$ cat config.mk
export PLATFORM = ihp-sg13g2
export DESIGN_NAME = code_entry_display
export DESIGN_NICKNAME = d
export VERILOG_FILES = /design/src/rtl/code_entry_display.sv
export SDC_FILE = /design/constraint.sdc
export NUM_CORES = 1
export LEC_CHECK = 0
export ABC_AREA = 1
export BUFFER_PORTS_ARGS = -buffer_cell sg13g2_buf_2
export CORE_MARGIN = 22
export CORE_UTILIZATION = 25
export CTS_CLUSTER_DIAMETER = 200
export CTS_CLUSTER_SIZE = 8
export DETAILED_ROUTE_END_ITERATION = 16
export PLACE_DENSITY = 0.4
export REMOVE_ABC_BUFFERS = 1
export SYNTH_ARGS = -nofsm -noshare
export SYNTH_HDL_FRONTEND = slang
export SYNTH_SLANG_ARGS = --single-unit
$ cat constraint.sdc
create_clock -name clk -period 2.2 [get_ports clk]
set_input_delay 0.22 -clock clk [delete_from_list [all_inputs] [get_ports clk]]
set_output_delay 0.22 -clock clk [all_outputs]
set_load 0.01 [all_outputs]
$ cat src/rtl/code_entry_display.sv
// Code-entry digit store with backspace, invalid-digit flagging and an active-low
// 7-segment display with a blinking cursor and optional digit masking.
module code_entry_display #(
  parameter int unsigned NUM_DIGITS   = 4,
  parameter int unsigned BLINK_CYCLES = 25000000,
  parameter int unsigned CNT_W        = $clog2(NUM_DIGITS + 1)
) (
  input  logic                      clk,
  input  logic                      sys_reset_n,
  input  logic                      restart_pulse,
  input  logic                      store_digit_pulse,
  input  logic                      backspace_pulse,
  input  logic [3:0]                current_digit,
  input  logic                      mask_en,
  output logic [4*NUM_DIGITS-1:0]   entered_code,
  output logic [CNT_W-1:0]          digit_count,
  output logic                      code_full,
  output logic                      invalid_digit,
  output logic [7*NUM_DIGITS-1:0]   hex_segs
);

  localparam int unsigned BW = (BLINK_CYCLES > 1) ? $clog2(BLINK_CYCLES) : 1;
  localparam logic [6:0] SEG_BLANK  = 7'h7F;
  localparam logic [6:0] SEG_DASH   = 7'h3F;
  localparam logic [6:0] SEG_CURSOR = 7'h77;

  function automatic logic [7*NUM_DIGITS-1:0] reset_segs();
    logic [7*NUM_DIGITS-1:0] s;
    for (int unsigned k = 0; k < NUM_DIGITS; k++) begin
      s[7*k +: 7] = (k == NUM_DIGITS - 1) ? SEG_CURSOR : SEG_BLANK;
    end
    return s;
  endfunction

  localparam logic [7*NUM_DIGITS-1:0] SEGS_RST = reset_segs();

  function automatic logic [6:0] glyph(input logic [3:0] d);
    case (d)
      4'd0:    glyph = 7'h40;
      4'd1:    glyph = 7'h79;
      4'd2:    glyph = 7'h24;
      4'd3:    glyph = 7'h30;
      4'd4:    glyph = 7'h19;
      4'd5:    glyph = 7'h12;
      4'd6:    glyph = 7'h02;
      4'd7:    glyph = 7'h78;
      4'd8:    glyph = 7'h00;
      4'd9:    glyph = 7'h10;
      default: glyph = SEG_BLANK;
    endcase
  endfunction

  logic [4*NUM_DIGITS-1:0] code_q, code_d;
  logic [CNT_W-1:0]        count_q, count_d;
  logic                    full_q, full_d;
  logic                    invalid_q, invalid_d;
  logic [BW-1:0]           blink_q, blink_d;
  logic                    phase_q, phase_d;
  logic [7*NUM_DIGITS-1:0] segs_q, segs_d;
  logic                    accept;
  int unsigned             cnt;

  // Command decode: restart beats backspace beats store.
  always_comb begin
    code_d    = code_q;
    count_d   = count_q;
    invalid_d = 1'b0;
    accept    = 1'b0;
    cnt       = 32'(count_q);
    if (restart_pulse) begin
      code_d  = '0;
      count_d = '0;
      accept  = 1'b1;
    end else if (backspace_pulse) begin
      if (cnt != 0) begin
        for (int unsigned k = 0; k < NUM_DIGITS; k++) begin
          if (k == NUM_DIGITS - cnt) code_d[4*k +: 4] = 4'h0;
        end
        count_d = count_q - CNT_W'(1);
        accept  = 1'b1;
      end
    end else if (store_digit_pulse) begin
      if (cnt < NUM_DIGITS) begin
        if (current_digit <= 4'd9) begin
          for (int unsigned k = 0; k < NUM_DIGITS; k++) begin
            if (k == NUM_DIGITS - 1 - cnt) code_d[4*k +: 4] = current_digit;
          end
          count_d = count_q + CNT_W'(1);
          accept  = 1'b1;
        end else begin
          invalid_d = 1'b1;
        end
      end
    end
    full_d = (count_d == CNT_W'(NUM_DIGITS));
  end

  // Cursor blink timer; any accepted edit restarts it in the visible phase.
  always_comb begin
    blink_d = blink_q + BW'(1);
    phase_d = phase_q;
    if (accept) begin
      blink_d = '0;
      phase_d = 1'b1;
    end else if (blink_q == BW'(BLINK_CYCLES - 1)) begin
      blink_d = '0;
      phase_d = ~phase_q;
    end
  end

  // Display image from current state; slot NUM_DIGITS-1 is leftmost.
  always_comb begin
    segs_d = '0;
    for (int unsigned j = 0; j < NUM_DIGITS; j++) begin
      int unsigned p;
      p = NUM_DIGITS - 1 - j;
      segs_d[7*j +: 7] = SEG_BLANK;
      if (p < 32'(count_q)) begin
        if (mask_en && (p != 32'(count_q) - 1)) segs_d[7*j +: 7] = SEG_DASH;
        else                                    segs_d[7*j +: 7] = glyph(code_q[4*j +: 4]);
      end else if ((p == 32'(count_q)) && (32'(count_q) < NUM_DIGITS) && phase_q) begin
        segs_d[7*j +: 7] = SEG_CURSOR;
      end
    end
  end

  always_ff @(posedge clk or negedge sys_reset_n) begin
    if (!sys_reset_n) begin
      code_q    <= '0;
      count_q   <= '0;
      full_q    <= 1'b0;
      invalid_q <= 1'b0;
      blink_q   <= '0;
      phase_q   <= 1'b1;
      segs_q    <= SEGS_RST;
    end else begin
      code_q    <= code_d;
      count_q   <= count_d;
      full_q    <= full_d;
      invalid_q <= invalid_d;
      blink_q   <= blink_d;
      phase_q   <= phase_d;
      segs_q    <= segs_d;
    end
  end

  assign entered_code  = code_q;
  assign digit_count   = count_q;
  assign code_full     = full_q;
  assign invalid_digit = invalid_q;
  assign hex_segs      = segs_q;

endmodule

; Yosys cells after proc, flatten, opt, wreduce, memory -nomap -nowiden
; Memories as Yosys holds them, arrays and structs flattened.
; Index checks and enable logic that the tools add are counted.
[word_totals]
reg_bits = 75
romBits = 448
inputBits = 10
elab_cells = 122
memories = 4
[classes]
addsub = 6
n_lt_le_gt_ge = 6
eq_ne = 19
n_mux = 47
bitwise = 1
n_reduce_logical = 29
[memory_table]
columns = memory, words, word_bits, read_ports, rd_ports_with_merged_regs, wr, line
row1 = (name not given), 16, 7, 1, 0, 0, 38  ; case (d)
row2 = (name not given), 16, 7, 1, 0, 0, 38
row3 = (name not given), 16, 7, 1, 0, 0, 38
row4 = (name not given), 16, 7, 1, 0, 0, 38
[ops]
columns = op, n
row1 = 2-bit by 32-bit equality test with 1-bit output (first input constant), 4
row2 = 16-bit two-way mux, 6
row3 = 1-bit by 32-bit equality test with 1-bit output (first input constant), 2
row4 = 32-bit logical NOT, 2
row5 = 2-bit by 32-bit != test with 1-bit output (first input constant), 2
row6 = 7-bit two-way mux, 8
row7 = 25-bit two-way mux, 2
row8 = 4-bit two-way mux, 12
row9 = 1-bit by 32-bit != test with 1-bit output (first input constant), 1
row10 = 32-bit nonzero test, 1
row11 = 25-bit by 1-bit adder with 25-bit output (second input constant), 1
row12 = 25-bit equality test (second input constant), 1
row13 = 6-bit AND reduction, 4
row14 = 3-bit nonzero test, 8
row15 = 3-bit two-way mux, 6
row16 = 3-bit by 2-bit != test with 1-bit output (second input constant), 5
row17 = 1-bit two-way mux, 13
row18 = 1-bit logical AND, 12
row19 = 2-bit by 3-bit equality test with 1-bit output (first input constant), 2
row20 = 1-bit by 3-bit < comparator with 1-bit output (first input constant), 2
row21 = 2-bit by 3-bit < comparator with 1-bit output (first input constant), 2
row22 = 4-bit <= comparator (second input constant), 1
row23 = 2-bit by 3-bit subtractor with 4-bit output (first input constant), 1
row24 = 3-bit by 1-bit subtractor with 4-bit output (second input constant), 1
row25 = other kinds (9), 9

; Logic depth before layout (Yosys ltp)
; Gate-level depths: netlist (run 1).
[depth]
word_depth = 8
depth_mapped = 12

; Least setup slack after synthesis (run 1)
; Ideal clock, no wire load.
[synth_timing]
kind = flip-flop to flip-flop
startpoint = reg blink_q[0]
endpoint = reg blink_q[24]
setup_time_ns = 0.119
arrival_time_ns = 1.517
required_ns = 2.081
path_slack_ns = 0.564
path_stages_with_launch = 12
cell_sequence = dfrbpq_1 nand2_2 nor3_2 nand4_1 nor3_2 nand3_1 nor3_2 nand4_1 nor3_2 nand2_2 nand2b_2 nor2b_2
[synth_between]
elab_chain_len = 3
[synth_rtl]
columns = item, line
row1 = from (decl), 57  ; logic [BW-1:0] blink_q, blink_d;
row2 = from (signal assigned), 141  ; blink_q <= blink_d;
row3 = 25-bit by 1-bit adder with 25-bit output or 25-bit equality test (tied branches), "100, 105"
row4 = 25-bit two-way mux (*), 105  ; end else if (blink_q == BW'(BLINK_CYCLES - 1)) begin
row5 = 25-bit two-way mux (*), 102  ; if (accept) begin
row6 = net blink_d[24], 57
; Mark *: on every way through the listed nets, which the timed path passes. The rest lies on a longest branch.
; A chain may end at the register's enable or synchronous reset.

; Worst setup path in the final report (run 1)
[layout_timing]
startpoint = reg blink_q[0]
endpoint = reg blink_q[20]
; The elaborated chain is that of the path after synthesis.

==> qor.csv, run 1 <==
stage;metric;value;unit
timing;Slew Limit Fails;0;
clock_network;CTS max path bufs;2;
clock_network;# clock sinks;75;
clock_network;post-cts gate resize count;0;
global_routing;pin count of the biggest net entering global routing;17;
run_status;status;finished with violations;
floorplanning;die extent in x;203.5;microns
route;Post-Route WL;13050;microns
power_and_ir_drop;Max rail drop VDD;7696;uV
synth;Yosys cell types;22;
synth;Synth Warn #;1;
setup_path;WP data arrival;2.00;ns
floorplanning;# Taps;0;
global_routing;vias in the first global route;3029;
timing;pins over their fanout limit;1;
timing;Least-Margin Pin Slew;0.2389;ns
timing;RSZ-0062 raised after global routing;false;
placed_design;placed cell area;0.007005;sq mm
power_and_ir_drop;Comb pwr share;5.1;%
route;Initial DRC Count;87;
global_routing;initial antenna violation count;0;
clock_network;clock latency on the worst-skew pair;0.30;ns
route;Detail Route Antenna Nets;0;
power_and_ir_drop;Psw;626.5;uW
synth;Seq/Total Area, Yosys;57.76;%
clock_network;Reg clk slew, reported paths;0.03;ns
setup_path;reg-to-reg startpoint;blink_q[0]$_DFF_PN0_;
timing;setup violators final;0;
power_and_ir_drop;internal power;3.066;mW
synth;Cell Area, Synth;0.006361;sq mm
power_and_ir_drop;PwrDens;474.7;mW/mm^2
placed_design;IO Port Bufs;58;
floorplanning;initial core utilization;25.14;%
global_routing;Tot GR Track Use;4.386;%
clock_network;H-Tree Depth;4;
layout;share of layout cells above drive strength 1;16.47;%
power_and_ir_drop;Sw Share;16.96;%
placed_design;GP Congestion;0.5290;
timing;Worst slew margin;90.47;%
layout;nets;523;
floorplanning;die area;0.04142;sq mm
timing;Final Hold Viols;0;
clock_network;post-CTS setup buffers;0;
floorplanning;CORE AREA;0.02530;sq mm
route;DRC viols;0;
layout;final core utilization;30.76;%
synth;Post-Synthesis Cells;420;
timing;fin crit period;1.838;ns
timing;Clock Skew;0.01060;ns
floorplanning;I/O pins;59;
power_and_ir_drop;Flop pwr share;52.5;%
layout;Ant. Diodes;0;
timing;Setup Total Neg Slack;0;ns
worst_hold_path;Hold WC Path Type;input port to flop;
clock_network;CTS tree;built;
timing;Final Hold Slack;0.1000;ns
power_and_ir_drop;clock network fraction of total power;42.4;%
layout;Layout area overhead;22.33;%
global_routing;aggregate global routing overflow;0;
placed_design;DP HPWL;10290;microns
worst_hold_path;Min-Delay Startpoint;store_digit_pulse;
synth;Seq cells post-synth;75;
layout;fin area;0.007782;sq mm
global_routing;global-route wire length before repair;20270;microns
setup_path;crit path max fanout;4;
setup_path;Crit path required time;2.36;ns
setup_path;type of the worst setup path;flop to flop;
floorplanning;Die Y;203.5;microns
timing;final period utilization;83.53;%
power_and_ir_drop;Leak;1128;nW
clock_network;root buf cell;buf_8;
route;TritonRoute pass-1 iters;4;
setup_path;crit path from;blink_q[0]$_DFF_PN0_;
route;Via Count;2849;
clock_network;clock buffer count from CTS;17;
setup_path;Startpoint Class;flop;
synth;synthesized area per cell;15.15;sq um
clock_network;Post-CTS Hold Buffers;0;
run;Max Cap Violations;0;
run_status;failing checks;max-fanout violations;
layout;number of fill cells;1715;
timing;fmax;544.2;MHz
setup_path;CP endpoint kind;flop;
route;Vias/cell;5.521;
floorplanning;row count;42;
route;WL/cell;25.28;microns
worst paths after layout:
path	to	slack (ns)	cells past startpoint
worst max-delay path	blink_q[20]$_DFF_PN0_	0.36	11
worst min-delay path	invalid_digit$_DFF_PN0_	0.10	3
worst max register to register	blink_q[20]$_DFF_PN0_	0.36	11
worst min register to register	blink_q[0]$_DFF_PN0_	0.29	1
max in group asynchronous	blink_q[2]$_DFF_PN0_	1.41	4
min in group asynchronous	entered_code[10]$_DFFE_PN0P_	0.17	1
placed cells by master, fill, tap and decap left out, drive strengths merged, types with 2 or more instances in the layout:
cell type,instances
a21oi,27
a22oi,6
and2,3
buf,94
dfrbpq,75
inv,94
nand2,55
nand2b,5
nand3,15
nand3b,4
nand4,4
nor2,60
nor2b,5
nor3,32
nor4,2
o21ai,33
cell families (layout without fill, tap and decap cells):
group	Yosys count	count (layout)	synth area share (%)
simple gates	186	186	24.47
buf+inv	92	188	7.958
flops	75	75	57.76
compound gates	67	67	9.809
stage by stage:
step / std cells / setup slack, ns / power, mW
2_1_floorplan: 417 / 0.5637 / 2.046
3_3_place_gp: 494 / 0.4128 / 2.151
3_5_place_dp: 494 / 0.3361 / 2.151
4_1_cts: 516 / 0.3123 / 3.731
5_1_grt: 516 / 0.05379 / 3.808
6_report: 516 / 0.3624 / 3.694
layout make-up:
class	count	area, sq um	area share (%)
Clock buffer	17	749.3	9.629
Clock inverter	5	27.22	0.3497
Inverter	89	484.4	6.225
Multi-Input combinational cell	253	2181	28.03
Sequential cell	75	3674	47.21
Timing Repair Buffer	77	665.9	8.557
state kept, by name (all words and copies together), names as in the netlist:
name,count
hex_segs,28
blink_q,25
entered_code,16
digit_count,3
code_full,1
invalid_digit,1
phase_q,1
routing by layer:
metal	global-route usage [%]	part of all wire, %	wire (microns)
Metal2	10.53	53	6973
Metal3	7.350	46	6052
Metal4	0	0.15	20
Metal5	0	0	0
cell usage after synthesis:
master / count / area share [%]
or2_1: 1 / 0.14
buf_1: 3 / 0.34
nand4_1: 4 / 0.68
nand3b_1: 4 / 0.80
a21oi_1: 27 / 3.9
nor3_1: 27 / 3.9
and2_1: 3 / 0.43
nor3_2: 5 / 1.3
inv_1: 89 / 7.6
a221oi_1: 1 / 0.23
nor2b_2: 1 / 0.20
nor4_1: 2 / 0.34
nand2b_2: 1 / 0.23
nor2_1: 60 / 6.8
nand2_1: 53 / 6.0
nor2b_1: 4 / 0.57
a22oi_1: 6 / 1.0
dfrbpq_1: 75 / 58
nand2_2: 2 / 0.34
nand2b_1: 4 / 0.57
o21ai_1: 33 / 4.7
nand3_1: 15 / 2.1
power groups by stage:
stage | registers [mW] | clock network, mW | logic, mW
after global placement | 1.96 | 0 | 0.194
after CTS | 1.94 | 1.60 | 0.195
after floorplan | 1.95 | 0 | 0.0927
after global routing | 1.94 | 1.65 | 0.216
final | 1.94 | 1.56 | 0.190
after detailed placement | 1.96 | 0 | 0.194
critical path, cell delays in order, from the launching register on:
cell and delay, ns:
dfrbpq_1 0.20, nand2_2 0.08, nor3_2 0.13, nand4_1 0.21
nor3_2 0.16, nand3_1 0.17, nor3_2 0.16, nand4_1 0.21
nor2_1 0.15, and2_1 0.13, nor2_1 0.04, nor3_2 0.07
No activity file was read; power rests on OpenSTA's default activity.
==> inputs of run 2 (changes only) <==
==> constraint.sdc (replaced) <==
create_clock -name clk -period 1.8 [get_ports clk]
set_input_delay 0.18 -clock clk [delete_from_list [all_inputs] [get_ports clk]]
set_output_delay 0.18 -clock clk [all_outputs]
set_load 0.01 [all_outputs]
==> run 2 against run 1 <==
  * The flow still finishes with violations (max-fanout violations)
  * Via count up 3.0%
  * Setup slack got worse by 0.18 ns
  * Critical endpoint is now blink_q[24]$_DFF_PN0_
  * Critical path depth is 1 higher
  * Non-clock buffer count is 12 higher
  * Highest routed layer unchanged
  * Register-to-register slack got worse by 0.18 ns
  * Clock power increased by 22%
  * Combinational power increased by 23%
  * Sequential share of layout area decreased by 0.52 points
==> qor.csv, run 2 (synthesis gave the netlist of run 1 again) <==
stage;metric;value;unit
clock_network;clock latency on the worst-skew pair;0.29;ns
route;DRC viols;0;
floorplanning;die area;0.04142;sq mm
layout;leading cell type in the layout, fill and taps excluded;inv_1;
clock_network;post-cts gate resize count;0;
worst_hold_path;Hold WC Path Type;input port to flop;
setup_path;crit path from;blink_q[0]$_DFF_PN0_;
route;Vias/cell;5.559;
placed_design;post-placement cell count;501;
worst_hold_path;Min-Delay Path Depth;3;
route;Initial DRC Count;133;
route;Post-Route WL;13430;microns
layout;max FFs per register;28;
run_status;status;finished with violations;
layout;Layout area overhead;23.70;%
timing;fmax;616.4;MHz
floorplanning;# Taps;0;
clock_network;Reg clk slew, reported paths;0.03;ns
placed_design;DP HPWL;10530;microns
global_routing;aggregate global routing overflow;0;
route;Detail Route Antenna Nets;0;
global_routing;Tot GR Track Use;4.587;%
timing;fin crit period;1.622;ns
clock_network;post-CTS setup buffers;0;
floorplanning;die extent in x;203.5;microns
run_status;failing checks;max-fanout violations;
global_routing;vias in the first global route;3113;
timing;Setup Total Neg Slack;0;ns
setup_path;WP data arrival;1.80;ns
timing;RSZ-0062 raised after global routing;false;
global_routing;initial antenna violation count;0;
timing;Final Hold Slack;0.05679;ns
timing;Least-Margin Pin Slew;0.3259;ns
power_and_ir_drop;Leak;1117;nW
setup_path;Startpoint Class;flop;
timing;Final Hold Viols;0;
placed_design;GP Congestion;0.5288;
setup_path;crit path to;blink_q[24]$_DFF_PN0_;
power_and_ir_drop;Total Power;4.519;mW
floorplanning;Die Y;203.5;microns
layout;share of layout cells above drive strength 1;16.10;%
clock_network;root buf cell;buf_8;
clock_network;# clock sinks;75;
power_and_ir_drop;PwrDens;574.2;mW/mm^2
layout;Ant. Diodes;0;
setup_path;type of the worst setup path;flop to flop;
setup_path;worst reg2reg endpoint;blink_q[24]$_DFF_PN0_;
clock_network;Post-CTS Hold Buffers;0;
floorplanning;I/O pins;59;
setup_path;CP endpoint kind;flop;
layout;most frequent cells in the layout;inv_1 (94), dfrbpq_1 (75), nor2_1 (60), buf_2 (59), nand2_1 (53);
timing;Worst slew margin;87.00;%
setup_path;Crit path required time;1.98;ns
layout;nets;535;
timing;Slew Limit Fails;0;
floorplanning;row count;42;
clock_network;CTS tree;built;
setup_path;R2R Setup Slk;0.18;ns
timing;Clock Skew;0.003503;ns
placed_design;pre-CTS setup slack;0.1135;ns
layout;non-filler cells, final;528;
floorplanning;CORE AREA;0.02530;sq mm
global_routing;global-route wire length before repair;21140;microns
route;TritonRoute pass-1 iters;4;
setup_path;crit path max fanout;4;
clock_network;clock buffer count from CTS;17;
placed_design;IO Port Bufs;58;
floorplanning;initial core utilization;25.14;%
timing;setup ws final;0.1776;ns
power_and_ir_drop;Max rail drop VDD;5377;uV
layout;number of fill cells;1723;
route;Via Count;2935;
timing;pins over their fanout limit;1;
route;WL/cell;25.43;microns
setup_path;reg-to-reg startpoint;blink_q[0]$_DFF_PN0_;
clock_network;H-Tree Depth;4;
timing;setup violators final;0;
run;Max Cap Violations;0;
global_routing;pin count of the biggest net entering global routing;17;
timing;final period utilization;90.13;%
clock_network;CTS max path bufs;2;
setup_path;cell count of the worst reg-to-reg path;12;
-- run 2: routing by layer --
metal   global-route usage, %  vias to the layer above  routed length, microns
Metal1                      -                     1612                       -
Metal3                  7.738                       13                    6163
Metal2                  10.95                     1310                    7218
Metal5                      0                        -                       0
Metal4                      0                        0                      44
-- run 2: critical path, stage by stage, from the launching register on --
cell      delay [ns]
dfrbpq_1        0.20
nand2_2         0.08
nor3_2          0.13
nand4_1         0.18
nor3_2          0.11
nand3_1         0.12
nor3_2          0.10
nand4_1         0.13
buf_2           0.11
nor3_2          0.14
nand2_2         0.08
nand2b_2        0.04
nor2b_2         0.09
-- run 2: area by class of cell --
| type | instances | area (sq um) | area share, % |
|---|---|---|---|
| clock buffer | 17 | 749.3 | 9.523 |
| clock inverter | 5 | 27.22 | 0.3459 |
| inverter | 89 | 484.4 | 6.156 |
| multi-input combinational | 253 | 2181 | 27.72 |
| sequential | 75 | 3674 | 46.69 |
| timing repair buffer | 89 | 753.0 | 9.569 |
-- run 2: worst min-delay path by stage --
stage / startpoint / end / slack [ns]
after detailed placement: blink_q[0]$_DFF_PN0_ / blink_q[0]$_DFF_PN0_ / 0.28
after CTS: store_digit_pulse / invalid_digit$_DFF_PN0_ / 0.04
after global placement: blink_q[0]$_DFF_PN0_ / blink_q[0]$_DFF_PN0_ / 0.27
after floorplan: restart_pulse / digit_count[0]$_DFF_PN0_ / 0.24
final: store_digit_pulse / invalid_digit$_DFF_PN0_ / 0.06
after global routing: store_digit_pulse / invalid_digit$_DFF_PN0_ / 0.04
-- run 2: report_power, final --
group,switching (mW),internal (mW)
Sequential,0.0411,2.33
Combinational,0.151,0.0819
Clock,0.577,1.34
Total,0.769,3.75
-- run 2: metrics by stage --
stage          cell area [sq um]  utilization [%]
2_1_floorplan               6340                -
3_3_place_gp                7054            27.88
3_5_place_dp                7054            27.88
4_1_cts                     7831            30.95
5_1_grt                     7869            31.10
6_report                    7869            31.10
